**src/rtl/sinc3_decimator_if.sv**
```systemverilog
// Bitstream-in / conversion-word-out bundle for the sinc3 decimator.
// master drives the sample side, slave (the filter) drives the result side.
interface sinc3_decimator_if #(
  parameter int W = 19
);
  logic         i_en;
  logic         i_clr;
  logic         i_data;
  logic [W-1:0] o_data;
  logic         o_valid;
  logic         o_busy;

  modport master (
    output i_en, i_clr, i_data,
    input  o_data, o_valid, o_busy
  );

  modport slave (
    input  i_en, i_clr, i_data,
    output o_data, o_valid, o_busy
  );
endinterface

```
**src/rtl/sinc3_decimator.sv**
```systemverilog
// Third-order CIC decimator: 1-bit bitstream in, one unsigned word per DECIM samples.
// o_valid 4 clocks after the window-closing sample; no backpressure, the sample strobe is never stalled.
module sinc3_decimator #(
  parameter int DECIM      = 64,
  parameter int LOG2_DECIM = 6,
  parameter int W          = 3*LOG2_DECIM+1
) (
  input  logic               i_clk,
  input  logic               i_rst_n,
  sinc3_decimator_if.slave   bus
);

  typedef enum logic [1:0] {S_IDLE, S_C1, S_C2, S_C3} state_t;

  state_t                r_state;
  state_t                w_next;

  logic [W-1:0]          r_i1, r_i2, r_i3;
  logic [W-1:0]          r_d1, r_d2, r_d3;
  logic [W-1:0]          r_s, r_t1, r_t2;
  logic [W-1:0]          r_data;
  logic                  r_valid;
  logic [1:0]            r_settle;
  logic [LOG2_DECIM-1:0] r_cnt;

  logic [W-1:0]          w_i1, w_i2, w_i3;
  logic                  w_win_done;

  // Integrator chain is combinational so the window sum includes the current sample.
  assign w_i1       = r_i1 + W'(bus.i_data);
  assign w_i2       = r_i2 + w_i1;
  assign w_i3       = r_i3 + w_i2;
  assign w_win_done = bus.i_en && (r_cnt == LOG2_DECIM'(DECIM-1));

  always_ff @(posedge i_clk or negedge i_rst_n) begin
    if (!i_rst_n) begin
      r_state <= S_IDLE;
    end else if (bus.i_clr) begin
      r_state <= S_IDLE;
    end else begin
      r_state <= w_next;
    end
  end

  always_comb begin
    w_next = r_state;
    unique case (r_state)
      S_IDLE:  if (w_win_done) w_next = S_C1;
      S_C1:    w_next = S_C2;
      S_C2:    w_next = S_C3;
      S_C3:    w_next = S_IDLE;
      default: w_next = S_IDLE;
    endcase
  end

  always_ff @(posedge i_clk or negedge i_rst_n) begin
    if (!i_rst_n) begin
      r_i1     <= '0;
      r_i2     <= '0;
      r_i3     <= '0;
      r_d1     <= '0;
      r_d2     <= '0;
      r_d3     <= '0;
      r_s      <= '0;
      r_t1     <= '0;
      r_t2     <= '0;
      r_data   <= '0;
      r_valid  <= 1'b0;
      r_settle <= 2'd0;
      r_cnt    <= '0;
    end else if (bus.i_clr) begin
      r_i1     <= '0;
      r_i2     <= '0;
      r_i3     <= '0;
      r_d1     <= '0;
      r_d2     <= '0;
      r_d3     <= '0;
      r_s      <= '0;
      r_t1     <= '0;
      r_t2     <= '0;
      r_data   <= '0;
      r_valid  <= 1'b0;
      r_settle <= 2'd0;
      r_cnt    <= '0;
    end else begin
      r_valid <= 1'b0;
      if (bus.i_en) begin
        r_i1  <= w_i1;
        r_i2  <= w_i2;
        r_i3  <= w_i3;
        r_cnt <= r_cnt + LOG2_DECIM'(1);
        if (w_win_done) r_s <= w_i3;
      end
      // Comb stages run one per clock regardless of i_en; all differences wrap mod 2^W.
      unique case (r_state)
        S_C1: begin
          r_t1 <= r_s - r_d1;
          r_d1 <= r_s;
        end
        S_C2: begin
          r_t2 <= r_t1 - r_d2;
          r_d2 <= r_t1;
        end
        S_C3: begin
          r_data <= r_t2 - r_d3;
          r_d3   <= r_t2;
          if (r_settle == 2'd2) r_valid  <= 1'b1;
          else                  r_settle <= r_settle + 2'd1;
        end
        default: ;
      endcase
    end
  end

  assign bus.o_data  = r_data;
  assign bus.o_valid = r_valid;
  assign bus.o_busy  = (r_state != S_IDLE);

endmodule

```
**src/flat_wrapper.sv**
```systemverilog
// flat-port wrapper written by rule: the top's interface ports become plain ports
module sinc3_decimator_flat 
#(
  parameter int DECIM      = 64,
  parameter int LOG2_DECIM = 6,
  parameter int W          = 3*LOG2_DECIM+1
)
  (i_clk, i_rst_n, bus_i_en, bus_i_clr, bus_i_data, bus_o_data, bus_o_valid, bus_o_busy);
  sinc3_decimator_if #(.W(W)) bus_i ();
  input  logic i_clk;
  input  logic i_rst_n;
  input wire logic [$bits(bus_i.i_en)-1:0] bus_i_en;
  input wire logic [$bits(bus_i.i_clr)-1:0] bus_i_clr;
  input wire logic [$bits(bus_i.i_data)-1:0] bus_i_data;
  output wire logic [$bits(bus_i.o_data)-1:0] bus_o_data;
  output wire logic [$bits(bus_i.o_valid)-1:0] bus_o_valid;
  output wire logic [$bits(bus_i.o_busy)-1:0] bus_o_busy;
  assign bus_i.i_en = bus_i_en;
  assign bus_i.i_clr = bus_i_clr;
  assign bus_i.i_data = bus_i_data;
  assign bus_o_data = bus_i.o_data;
  assign bus_o_valid = bus_i.o_valid;
  assign bus_o_busy = bus_i.o_busy;
  sinc3_decimator #(.DECIM(DECIM), .LOG2_DECIM(LOG2_DECIM), .W(W)) u_core (.i_clk(i_clk), .i_rst_n(i_rst_n), .bus(bus_i));
endmodule
```
**config.mk**
```make
export PLATFORM = asap7
export DESIGN_NAME = sinc3_decimator_flat
export DESIGN_NICKNAME = d
export VERILOG_FILES = /design/src/rtl/sinc3_decimator_if.sv /design/src/rtl/sinc3_decimator.sv /design/src/flat_wrapper.sv
export SDC_FILE = /design/constraint.sdc
export NUM_CORES = 1
export LEC_CHECK = 0
export ABC_AREA = 0
export BUFFER_PORTS_ARGS = -buffer_cell BUFx2_ASAP7_75t_R
export CAP_MARGIN = 20
export CORE_AREA = 1.5 1.5 23.5 23.7
export CORNER = TC
export CTS_CLUSTER_DIAMETER = 15
export DETAILED_ROUTE_END_ITERATION = 12
export DIE_AREA = 0 0 25 25.2
export GPL_TIMING_DRIVEN = 0
export PLACE_DENSITY = 0.68
export SYNTH_ARGS = -nofsm -noshare
export SYNTH_HDL_FRONTEND = slang
export SYNTH_SLANG_ARGS = --single-unit
```
**constraint.sdc**
```tcl
# times in ps, capacitances in fF
create_clock -name i_clk -period 870 [get_ports i_clk]
set_input_delay 87 -clock i_clk [delete_from_list [all_inputs] [get_ports i_clk]]
set_output_delay 87 -clock i_clk [all_outputs]
set_load 10 [all_outputs]
```
# == Yosys cells after proc, flatten, opt, wreduce, memory -nomap -nowiden ==
# Cells that the tools add are included.
# classes
n_eq_ne,7
muxes,32
n_addsub,8
reduce_logical,10
# op_table
cell,n
two-way mux 19 bit,21
subtractor 19 bit,3
adder 19 bit,2
adder 19 x 1 -> 19 bit,1
two-way mux 6 bit,2
nonzero test 2 bit,6
two-way mux 2 bit,5
one-hot mux 2 bit (4 select lines),1
"adder 6 x 1 -> 6 bit, second input constant",1
"== test 2 bit, second input constant",3
"== test 6 bit, second input constant",1
AND reduction 2 bit,2
two-way mux 1 bit,3
"!= test 3 x 2 -> 1 bit, second input constant",1
"adder 2 x 1 -> 2 bit, second input constant",1
"== test 2 x 1 -> 1 bit, second input constant",1
zero test 2 bit,1
"!= test 2 bit, second input constant",1
logical AND 1 bit,1
# totals
regBits,201
input_bits,5
output_inout_bits,21
word_cells,71

# == Depth between registers and ports, before layout ==
# Gate-level depths: netlist of the first run.
# logic_depth
depth_word,6
depth_mapped,24
mapped_depth_nobuf,24

# == Least setup slack after synthesis of the first run ==
# OpenSTA, ideal clock, no wires.
# synth_path
kind,input-to-reg
start,input bus_i_data
end,register u_core.r_i3[17]
setup_ps,21.5
path_slack_ps,134.5
t_arrival_ps,714.0
cell_stages,19
path_buffers,1
required_ps,848.5
cell_sequence,BUFx4f -> INVx1 -> OA21x2 -> FAx1 -> FAx1 -> INVx1 -> AO32x1 -> AO221x1 -> OR3x1 -> AO21x1 -> OR5x1 -> OA21x2 -> OA211x2 -> OR4x1 -> OR5x1 -> OA211x2 -> OAI21x1 -> AND3x1 -> AO221x1
# synth_via
elab_chain_cells,5
# synth_lines
item,line,rtl
start: declaration,flat_wrapper.sv:14,input wire logic [$bits(bus_i.i_data)-1:0] bus_i_data;
adder 19 x 1 -> 19 bit,sinc3_decimator.sv:30,assign w_i1 = r_i1 + W'(bus.i_data);
adder 19 bit,sinc3_decimator.sv:31,assign w_i2 = r_i2 + w_i1;
adder 19 bit,sinc3_decimator.sv:32,assign w_i3 = r_i3 + w_i2;
two-way mux 19 bit,sinc3_decimator.sv:87,if (bus.i_en) begin
two-way mux 19 bit,sinc3_decimator.sv:71,end else if (bus.i_clr) begin
end signal: assignment,sinc3_decimator.sv:90,r_i3 <= w_i3;
end: declaration,sinc3_decimator.sv:18,"logic [W-1:0] r_i1, r_i2, r_i3;"
# Every way passes these cells. The select of a mux whose other input is x is not followed.
# A chain may end at the register's enable or synchronous reset.

# == Final worst setup path of the first run ==
# layout_path
start,register u_core.r_i1[0]
end,register u_core.r_i3[17]
# layout_via
elab_chain_cells,5
# layout_lines
item,line,rtl
start: declaration,sinc3_decimator.sv:18,
start signal: assignment,sinc3_decimator.sv:88,r_i1 <= w_i1;
adder 19 x 1 -> 19 bit,sinc3_decimator.sv:30,
adder 19 bit,sinc3_decimator.sv:31,
adder 19 bit,sinc3_decimator.sv:32,
two-way mux 19 bit,sinc3_decimator.sv:87,
two-way mux 19 bit,sinc3_decimator.sv:71,
# Every way passes these cells. The select of a mux whose other input is x is not followed.

==> summary.md, run 1 <==
| Metric | Value |
|---|---|
| Status | `complete, no violations` |
| Clk slew on worst S/H paths | `16 ps` |
| # diodes | `0` |
| M4 WL | `287 µm` |
| Post-synth top area cell | `DFFASRHQNx1` |
| DRT iter0 DRCs | `296` |
| Total CTS buffers | `14` |
| Die area | `630.0 µm²` |
| Dpl cell area | `229.9 µm²` |
| WL M2 | `1.628 mm` |
| Drt pass-1 iters | `4` |
| Worst r2r src | `u_core.r_i1[0]` |
| Post-synthesis simple-gate area fraction | `0.1592` |
| Row count | `81` |
| Fraction of synthesized cell area in xor and xnor cells | `0.1192` |
| Min cycle time layout | `762.6 ps` |
| Type of origin of the critical path | `flop` |
| Post CTS Setup Buffer Count | `0` |
| Peak VDD IR | `2.095 mV` |
| Io pins | `26` |
| Post-synth cell types | `41` |
| M3 wire length | `2.265 mm` |
| Worst Tran Pin Value | `154.0 ps` |
| Final ANT Viol Nets | `0` |
| Final count of hold timing violations | `0` |
| Max Freq | `1311 MHz` |
| Area growth from synthesis to layout | `9.980%` |
| GRT overflow | `0` |
| Synth top area cells | `DFFASRHQNx1 (36%), XNOR2x2 (10%), OAI22x1 (7.3%)` |
| Hold buffers post-CTS | `0` |
| Detailed Route WL | `4.234 mm` |
| Fillers | `2,337` |
| Storage element area | `76.20 µm²` |
| Gates resized, CTS repair | `0` |
| CTS root buffer | `BUFx8` |
| H-Tree Depth | `1` |
| Worst-path maximum fanout | `8` |
| First-pass GRT wire length | `6.722 mm` |
| Via density | `7.752` |
| Die Width | `25 µm` |
| Die Y | `25.20 µm` |
| Final worst slack | `107.4 ps` |
| Area occupied by multi-input gates | `123.4 µm²` |
| Core area | `480.7 µm²` |
| TritonCTS clock tree | `built` |
| Setup Skew | `7.734 ps` |
| Starting Density | `0.4450` |
| Core Util, Final | `0.4894` |
| Worst-skew pair later-pin latency | `83 ps` |
| Most frequent cells in the layout | `DFFASRHQNx1 (201), TIEHIx1 (201), INVx1 (164)` |
| Cells after synthesis | `1,461` |
| Fin nets | `1,721` |
| Min Hold Slack | `8.457 ps` |
| DP HPWL | `3.235 mm` |
| Pwr/cell area | `1857 nW/µm²` |
| GRT Total Usage | `0.08016` |
| Residual DRC | `0` |
| Vias in the first global route | `12,974` |
| Final Cycle Share | `0.8766` |
| Fin. max-slew vios | `0` |
| Post-synthesis area per instance | `0.1464 µm²` |
| Final setup vio count | `0` |
| RePlAce Congestion | `0.5696` |
| Combinational family with the most area after synthesis | `compound AO/OA/AOI/OAI gates` |
| Final instance area | `235.2 µm²` |
| Slew margin rel. | `0.5189` |
| Worst EP arrival | `824 ps` |
| Critical path data required time | `932 ps` |
| Post-Syn Area | `213.9 µm²` |
| RSZ-0062 raised after global routing | `no` |
| Clock buffer depth | `3` |
| Synth top area share | `0.3563` |
| TNS Setup | `0 ps` |
| Post-synthesis adder-cell area fraction | `0.05665` |
| Maximum number of pins on one net before global-route repair | `83` |
| CP endpoint kind | `flop` |
| Number of synthesized register bits | `201` |
| Complex-gate fraction of the synthesized area | `0.2420` |
| Synth warn | `1` |
| Worst Setup SP | `u_core.r_i1[0]` |
| Max_cap viols | `0` |
| Avg WL per Cell | `2.264 µm` |
| Hold Path Class | `input pin to asynchronous set/reset pin` |
| Share of layout cells above drive strength 1 | `0.3232` |
| Critical path class | `flop to flop` |
| Post-place setup slack | `80.01 ps` |
| # port buffers | `22` |
| Post-synthesis sequential area ratio | `0.3563` |
| Via Count | `14,496` |
| Sink Count | `201` |
| Leakage | `197.2 nW` |
[synth_stat cells]
cell type / n
AND3x1: 52
FAx1: 15
AO21x1: 65
OA222x2: 1
AOI21x1: 15
OA221x2: 3
BUFx4f: 1
NOR2x1: 41
AND5x1: 6
TIEHIx1: 1
OR5x1: 13
AO222x2: 1
XOR2x2: 25
BUFx6f: 4
OA22x2: 3
AND5x2: 1
AOI211x1: 7
AO221x1: 18
AO22x1: 32
MAJx2: 69
OAI21x1: 34
OR3x1: 50
OR4x1: 19
OA21x2: 36
XNOR2x2: 134
AND2x2: 51
OA31x2: 8
OA211x2: 42
INVx1: 164
AOI22x1: 4
OAI22x1: 107
AO31x2: 10
NAND3x1: 8
AO32x1: 13
OR2x2: 27
AND4x1: 15
DFFASRHQNx1: 201
NAND2x1: 65
AO211x2: 2
BUFx2: 87
NOR3x1: 11
[metal layers]
| layer | share of wire | vias to the layer above | global-route usage |
|---|---|---|---|
| M2 | 0.38 | 8380 | 0.1897 |
| M3 | 0.53 | 686 | 0.1771 |
| M5 | 0.012 | 0 | 0.008826 |
| M1 | - | 5388 | - |
| M6 | 0 | 0 | 0 |
| M4 | 0.068 | 42 | 0.01177 |
| M7 | 0 | - | 0 |
[logic make-up after synthesis]
logic type | count (synthesis)
simple gates | 359
buf+inv | 256
fa+ha+maj | 84
xor+xnor | 159
compound gates | 401
flops | 201
other cells | 1
[path summary, 6_finish.rpt]
path	to	depth (start not counted)	slack, ps
hold reg to reg	u_core.r_d2[2]	1	56
max in group asynchronous	u_core.r_cnt[2]	3	687
setup / recovery	u_core.r_i3[17]	19	107
min in group i_clk	u_core.r_i1[0]	3	50
hold / removal	u_core.bus.o_data[4]	1	8
setup reg to reg	u_core.r_i3[17]	19	107
[metrics by stage]
step	total power [W]	cells
final	0.0004367	1870
after global routing	0.0004514	1870
after CTS	0.0004394	1870
after detailed placement	0.0002174	1847
after global placement	0.0002156	1845
after floorplan	0.0002038	1661
[layout make-up]
cell class	count	area share
clock inverters	6	0.002293
repair buffers	24	0.01085
inverters	164	0.03050
plain buffers	92	0.02994
tie cells	201	0.03738
clock buffers	17	0.02033
multi-input cells	1003	0.5247
well taps	162	0.02008
flip-flops and latches	201	0.3239
[state kept, by name, indices dropped and copies added, names as in the netlist]
register and cells:
u_core.bus.o_valid 1, u_core.r_state 2, u_core.bus.o_data 19, u_core.r_i2 19, u_core.r_t1 19, u_core.r_t2 19, u_core.r_d1 19, u_core.r_settle 2
u_core.r_i1 19, u_core.r_d3 19, u_core.r_i3 19, u_core.r_cnt 6, u_core.r_s 19, u_core.r_d2 19
[where the power goes]
| part | switching (W) | leakage, nW | internal (W) |
|---|---|---|---|
| clock network | 0.000103 | 8.11 | 0.000120 |
| registers | 0.00000280 | 28.4 | 0.000154 |
| logic | 0.0000389 | 161 | 0.0000185 |
[critical path, cell delays in order, from the launching register on]
cell and delay (ps):
DFFASRHQNx1 74, OR2x2 32, BUFx6f 19, OA21x2 26, FAx1 37, FAx1 49
INVx1 24, AO32x1 36, AO221x1 37, OR3x1 48, AO21x1 29, OR5x1 60
OA21x2 37, OA211x2 35, OR4x1 48, OR5x1 44, OA211x2 38, OAI21x1 17
AND3x1 26, AO221x1 20
Power figures use the tool's default switching activity.
==> inputs of run 2 (changes only) <==
- BUFFER_PORTS_ARGS: -buffer_cell BUFx2_ASAP7_75t_R -> -buffer_cell BUFx3_ASAP7_75t_R
==> run 2 against run 1 <==
Clock skew decreased by 0.36 ps. Clock-buffer cell count increased by 2. Power decreased by 0.16%. Combinational power about the same. First-iteration DRC count increased by 22%. Non-clock buffer count unchanged. Critical path type unchanged.
==> summary.md, run 2 (synthesized netlist as in run 1, its figures left out) <==
| Metric | Value |
|---|---|
| Pwr/cell area | `1850 nW/µm² (was 1857 nW/µm²)` |
| Clock buffer depth | `3 (unchanged)` |
| Io pins | `26 (unchanged)` |
| M4 Resource Use GR | `0.01127 (was 0.01177)` |
| Area occupied by multi-input gates | `123.4 µm² (unchanged)` |
| Most frequent cells in the layout | `DFFASRHQNx1 (201), TIEHIx1 (201), INVx1 (164) (unchanged)` |
| Combinational share of power | `0.132 (about the same)` |
| Final Cycle Share | `0.8782 (was 0.8766)` |
| Via Count | `14,451 (was 14,496)` |
| Die area | `630.0 µm² (unchanged)` |
| Min cycle time layout | `764.0 ps (was 762.6 ps)` |
| Fin cells | `1,870 (unchanged)` |
| Fin. max-slew vios | `0 (unchanged)` |
| Final worst slack | `106.0 ps (was 107.4 ps)` |
| Max Freq | `1309 MHz (was 1311 MHz)` |
| M3 Usage GRT | `0.1766 (was 0.1771)` |
| GRT overflow | `0 (unchanged)` |
| Fillers | `2,293 (was 2,337)` |
| CTS root buffer | `BUFx8 (unchanged)` |
| Sw Pwr | `0.0001439 W (was 0.0001450 W)` |
| Maximum number of pins on one net before global-route repair | `74 (was 83)` |
| Final setup vio count | `0 (unchanged)` |
| Hold buffers post-CTS | `0 (unchanged)` |
| Core area | `480.7 µm² (unchanged)` |
| Area growth from synthesis to layout | `10.21% (was 9.980%)` |
| TNS Setup | `0 ps (unchanged)` |
| Type of origin of the critical path | `flop (unchanged)` |
| Max_cap viols | `0 (unchanged)` |
| Peak VDD IR | `2.094 mV (was 2.095 mV)` |
| Vias in the first global route | `13,125 (was 12,974)` |
| Post CTS Setup Buffer Count | `0 (unchanged)` |
| Total power | `0.0004360 W (was 0.0004367 W)` |
| Via density | `7.728 (was 7.752)` |
| Placed cell count | `1,847 (unchanged)` |
| Residual DRC | `0 (unchanged)` |
| H-Tree Depth | `1 (unchanged)` |
| M2 usage | `0.1918 (was 0.1897)` |
| Critical path class | `flop to flop (unchanged)` |
| Hold Path Class | `input pin to asynchronous set/reset pin (unchanged)` |
| DP HPWL | `3.257 mm (was 3.235 mm)` |
| First-pass GRT wire length | `6.771 mm (was 6.722 mm)` |
| Drt pass-1 iters | `4 (unchanged)` |
| Worst EP arrival | `824 ps (about the same)` |
| RSZ-0062 raised after global routing | `no (unchanged)` |
| Slew margin rel. | `0.5260 (was 0.5189)` |
| GRT Max-Usage Layer | `M2 (unchanged)` |
| # diodes | `0 (unchanged)` |
| GRT Total Usage | `0.08062 (was 0.08016)` |
| Clock share of power | `0.509 (was 0.510)` |
| Fin nets | `1,721 (unchanged)` |
| # port buffers | `22 (unchanged)` |
| Worst-skew pair later-pin latency | `83 ps (about the same)` |
| Total CTS buffers | `14 (unchanged)` |
| Pint | `0.0002919 W (was 0.0002915 W)` |
| Sw frac | `0.3301 (was 0.3320)` |
| DRT iter0 DRCs | `361 (was 296)` |
| Sink Count | `201 (unchanged)` |
| Starting Density | `0.4450 (unchanged)` |
| RePlAce Congestion | `0.5662 (was 0.5696)` |
| Worst r2r src | `u_core.r_i1[0] (unchanged)` |
| Row count | `81 (unchanged)` |
| Post-place setup slack | `82.83 ps (was 80.01 ps)` |
| Final count of hold timing violations | `0 (unchanged)` |
| TritonCTS clock tree | `built (unchanged)` |
| Status | `complete, no violations (unchanged)` |
| Die Y | `25.20 µm (unchanged)` |
| Share of layout cells above drive strength 1 | `0.3232 (unchanged)` |
| Detailed Route WL | `4.271 mm (was 4.234 mm)` |
| Worst Tran Pin Value | `151.7 ps (was 154.0 ps)` |
| Storage element area | `76.20 µm² (unchanged)` |
| CP endpoint kind | `flop (unchanged)` |
| Critical path data required time | `930 ps (was 932 ps)` |
| Setup Skew | `7.379 ps (was 7.734 ps)` |
| Die Width | `25 µm (unchanged)` |
| Worst Setup SP | `u_core.r_i1[0] (unchanged)` |
| Avg WL per Cell | `2.284 µm (was 2.264 µm)` |
| Clk slew on worst S/H paths | `15 ps (was 16 ps)` |
| Gates resized, CTS repair | `0 (unchanged)` |
| Leakage | `198.5 nW (was 197.2 nW)` |
| Sequential share of power | `0.359 (was 0.358)` |
| Final ANT Viol Nets | `0 (unchanged)` |
| Worst-path maximum fanout | `8 (unchanged)` |
==> run 2: changes by cell type in the layout (fill, tap and decap cells not counted) <==
| cell | delta |
|---|---|
| INVx3 | -2 |
| BUFx3 | +21 |
| BUFx2 | -19 |
| CKINVDCx5p33 | +1 |
| BUFx10 | -1 |
| INVx6 | -1 |
| BUFx8 | +1 |
==> run 2: cell type report <==
| type | instances | area share |
|---|---|---|
| multi-input combinational | 1003 | 0.5236 |
| sequential | 201 | 0.3233 |
| tie | 201 | 0.03730 |
| inverter | 164 | 0.03043 |
| buffer | 92 | 0.02988 |
| clock buffer | 19 | 0.02078 |
| tap | 162 | 0.02004 |
| timing repair buffer | 24 | 0.01212 |
| clock inverter | 4 | 0.002536 |
==> run 2: path summary, 6_finish.rpt <==
check	endpoint	slack, ps	depth (start not counted)
min in group i_clk	u_core.r_i1[0]	51	3
max reg2reg	u_core.r_i3[17]	106	19
min	u_core.bus.o_data[4]	13	1
max	u_core.r_i3[17]	106	19
max in group asynchronous	u_core.r_i3[1]	692	3
min reg2reg	u_core.bus.o_data[4]	56	1
==> run 2: power by group through the flow <==
stage | Clock (W) | Sequential, W | Combinational [W]
floorplan | 0 | 0.000160 | 0.0000440
global placement | 0 | 0.000160 | 0.0000555
detailed placement | 0 | 0.000160 | 0.0000573
CTS | 0.000225 | 0.000156 | 0.0000575
global route | 0.000234 | 0.000156 | 0.0000608
finish | 0.000222 | 0.000156 | 0.0000577
==> run 2: per-layer routing <==
layer	share of wire	vias to the layer above	wire length [µm]
M1	-	5388	-
M2	0.38	8427	1641
M3	0.53	592	2275
M4	0.066	44	282
M5	0.017	0	71
M6	0	0	0
M7	0	-	0
==> run 2: critical path, cell delays in order, from the launching register on <==
cell	delay (ps)
DFFASRHQNx1	74
OR2x2	32
BUFx6f	19
OA21x2	26
FAx1	36
FAx1	51
INVx1	25
AO32x1	35
AO221x1	37
OR3x1	48
AO21x1	28
OR5x1	60
OA21x2	37
OA211x2	36
OR4x1	47
OR5x1	44
OA211x2	39
OAI21x1	18
AND3x1	26
AO221x1	20
==> run 2: metrics by stage <==
step | instance area, µm² | util | hold WS [ps]
floorplan | 222.6 | - | 55.14
global placement | 229.3 | 0.4770 | 56.74
detailed placement | 230.2 | 0.4789 | 56.75
CTS | 235.7 | 0.4904 | 12.49
global route | 235.7 | 0.4904 | 9.729
finish | 235.7 | 0.4904 | 13.23
==> inputs of run 3 (changes only) <==
- BUFFER_PORTS_ARGS: -buffer_cell BUFx3_ASAP7_75t_R -> -buffer_cell BUFx4_ASAP7_75t_R
==> run 3 against run 2 <==
Sequential cell count is the same. Wire length shrank 0.28%. Critical endpoint is now u_core.r_s[17]. Register-to-register slack is essentially flat. Combinational power is essentially flat. Non-clock buffer count is the same. Via count grew 0.89%. Clock skew shrank 0.28 ps. Hold slack lost 0.91 ps.
==> summary.md, run 3 (synthesized netlist as in run 1, its figures left out) <==
| Metric | Value |
|---|---|
| Pint | `0.0002981 W (was 0.0002919 W)` |
| Leakage | `199.6 nW (was 198.5 nW)` |
| R2r setup slk | `106 ps (about the same)` |
| Setup Skew | `7.094 ps (was 7.379 ps)` |
| Residual DRC | `0 (unchanged)` |
| Max Freq | `1308 MHz (was 1309 MHz)` |
| H-Tree Depth | `1 (unchanged)` |
| Slew margin rel. | `0.4156 (was 0.5260)` |
| Starting Density | `0.4450 (unchanged)` |
| Dpl cell area | `230.5 µm² (was 230.2 µm²)` |
| Setup crit end | `u_core.r_s[17] (was u_core.r_i3[17])` |
| Critical path class | `flop to flop (unchanged)` |
| M3 wire length | `2.284 mm (was 2.275 mm)` |
| Final ANT Viol Nets | `0 (unchanged)` |
| Worst EP arrival | `836 ps (was 824 ps)` |
| Drt pass-1 iters | `4 (unchanged)` |
| Core area | `480.7 µm² (unchanged)` |
| Maximum number of pins on one net before global-route repair | `71 (was 74)` |
| CP endpoint kind | `flop (unchanged)` |
| Io pins | `26 (unchanged)` |
| Via density | `7.796 (was 7.728)` |
| Die Y | `25.20 µm (unchanged)` |
| CTS root buffer | `BUFx8 (unchanged)` |
| Worst r2r src | `u_core.r_i1[0] (unchanged)` |
| Final instance area | `236.0 µm² (was 235.7 µm²)` |
| Worst reg2reg path depth | `19 (unchanged)` |
| RePlAce Congestion | `0.5598 (was 0.5662)` |
| Gates resized, CTS repair | `0 (unchanged)` |
| Status | `complete, no violations (unchanged)` |
| Pwr/cell area | `1875 nW/µm² (was 1850 nW/µm²)` |
| Sink Count | `201 (unchanged)` |
| Max_cap viols | `0 (unchanged)` |
| WL M2 | `1.620 mm (was 1.641 mm)` |
| TritonCTS clock tree | `built (unchanged)` |
| Worst-skew pair later-pin latency | `82 ps (was 83 ps)` |
| Detailed Route WL | `4.259 mm (was 4.271 mm)` |
| Vias in the first global route | `13,047 (was 13,125)` |
| Sw Pwr | `0.0001442 W (was 0.0001439 W)` |
| Clk slew on worst S/H paths | `15 ps (about the same)` |
| Die Width | `25 µm (unchanged)` |
| Final Cycle Share | `0.8784 (was 0.8782)` |
| First-pass GRT wire length | `6.752 mm (was 6.771 mm)` |
| Fin. max-slew vios | `0 (unchanged)` |
| Type of origin of the critical path | `flop (unchanged)` |
| TNS Setup | `0 ps (unchanged)` |
| GRT overflow | `0 (unchanged)` |
| Hold buffers post-CTS | `0 (unchanged)` |
| # port buffers | `22 (unchanged)` |
| Sequential share of power | `0.353 (was 0.359)` |
| Avg WL per Cell | `2.278 µm (was 2.284 µm)` |
| Final setup vio count | `0 (unchanged)` |
| Most frequent cells in the layout | `DFFASRHQNx1 (201), TIEHIx1 (201), INVx1 (164) (unchanged)` |
| Post CTS Setup Buffer Count | `0 (unchanged)` |
| Row count | `81 (unchanged)` |
| Area growth from synthesis to layout | `10.35% (was 10.21%)` |
| RSZ-0062 raised after global routing | `no (unchanged)` |
| Reg-to-reg endpoint | `u_core.r_s[17] (was u_core.r_i3[17])` |
| M4 WL | `306 µm (was 282 µm)` |
| Critical path data required time | `942 ps (was 930 ps)` |
| DRT iter0 DRCs | `305 (was 361)` |
| Peak VDD IR | `1.608 mV (was 2.094 mV)` |
| DP HPWL | `3.259 mm (was 3.257 mm)` |
| Share of layout cells above drive strength 1 | `0.3232 (unchanged)` |
| Hold Path Class | `input pin to asynchronous set/reset pin (unchanged)` |
| GRT Total Usage | `0.08059 (was 0.08062)` |
| Total CTS buffers | `14 (unchanged)` |
| Combinational share of power | `0.131 (was 0.132)` |
| Worst Setup SP | `u_core.r_i1[0] (unchanged)` |
| Fillers | `2,347 (was 2,293)` |
| Via Count | `14,579 (was 14,451)` |
| Die area | `630.0 µm² (unchanged)` |
| Clock buffer depth | `3 (unchanged)` |
| Clock share of power | `0.516 (was 0.509)` |
| Worst-path maximum fanout | `8 (unchanged)` |
| # diodes | `0 (unchanged)` |
| Fin nets | `1,721 (unchanged)` |
| Worst Tran Pin Value | `187.0 ps (was 151.7 ps)` |
| Sw frac | `0.3258 (was 0.3301)` |
| Min cycle time layout | `764.2 ps (was 764.0 ps)` |
| Final count of hold timing violations | `0 (unchanged)` |
## run 3: cell type report
cell class,instances,area [µm²],area share
flip-flops and latches,201,76.20,0.3229
well taps,162,4.724,0.02002
tie cells,201,8.792,0.03725
repair buffers,24,3.164,0.01341
inverters,164,7.173,0.03039
clock inverters,4,0.3645,0.001544
plain buffers,92,7.042,0.02984
clock buffers,19,5.132,0.02175
multi-input cells,1003,123.4,0.5230
## run 3: worst max-delay path, cell delays in order, from the launching register on
cell	delay, ps
DFFASRHQNx1	74
OR2x2	32
BUFx6f	19
OA21x2	26
FAx1	37
FAx1	51
INVx1	24
AO32x1	35
AO221x1	37
OR3x1	49
AO21x1	29
OR5x1	60
OA21x2	37
OA211x2	36
OR4x1	48
OR5x1	44
OA211x2	38
OA21x2	28
AND3x1	16
OR3x1	30
## run 3: layer usage
metal / global-route usage / share of wire
M5: 0.008007 / 0.011
M6: 0 / 0
M2: 0.1915 / 0.38
M7: 0 / 0
M3: 0.1789 / 0.54
M4: 0.01066 / 0.072
## run 3: worst min-delay path by stage
stage | end | slack, ps | cells past startpoint
5_1_grt | u_core.bus.o_data[4] | 10 | 1
3_3_place_gp | u_core.r_d2[1] | 57 | 1
2_1_floorplan | u_core.bus.o_data[10] | 55 | 1
4_1_cts | u_core.bus.o_data[4] | 11 | 1
6_report | u_core.bus.o_data[5] | 12 | 1
3_5_place_dp | u_core.r_i3[15] | 57 | 1
## run 3: through the flow
step | power, W | utilization | std cells | hold slack [ps] | setup WS, ps
floorplan | 0.0002038 | - | 1661 | 55.14 | 134.5
global placement | 0.0002156 | 0.4777 | 1845 | 56.69 | 85.92
detailed placement | 0.0002174 | 0.4796 | 1847 | 57.04 | 81.80
CTS | 0.0004451 | 0.4910 | 1870 | 10.72 | 112.3
global route | 0.0004572 | 0.4910 | 1870 | 9.972 | 85.09
finish | 0.0004424 | 0.4910 | 1870 | 12.32 | 105.8
## run 3: power groups by stage
stage / combinational (W) / sequential [W] / clock, W
3_3_place_gp: 0.0000555 / 0.000160 / 0
3_5_place_dp: 0.0000573 / 0.000160 / 0
4_1_cts: 0.0000574 / 0.000156 / 0.000231
6_report: 0.0000579 / 0.000156 / 0.000228
2_1_floorplan: 0.0000440 / 0.000160 / 0
5_1_grt: 0.0000609 / 0.000156 / 0.000240
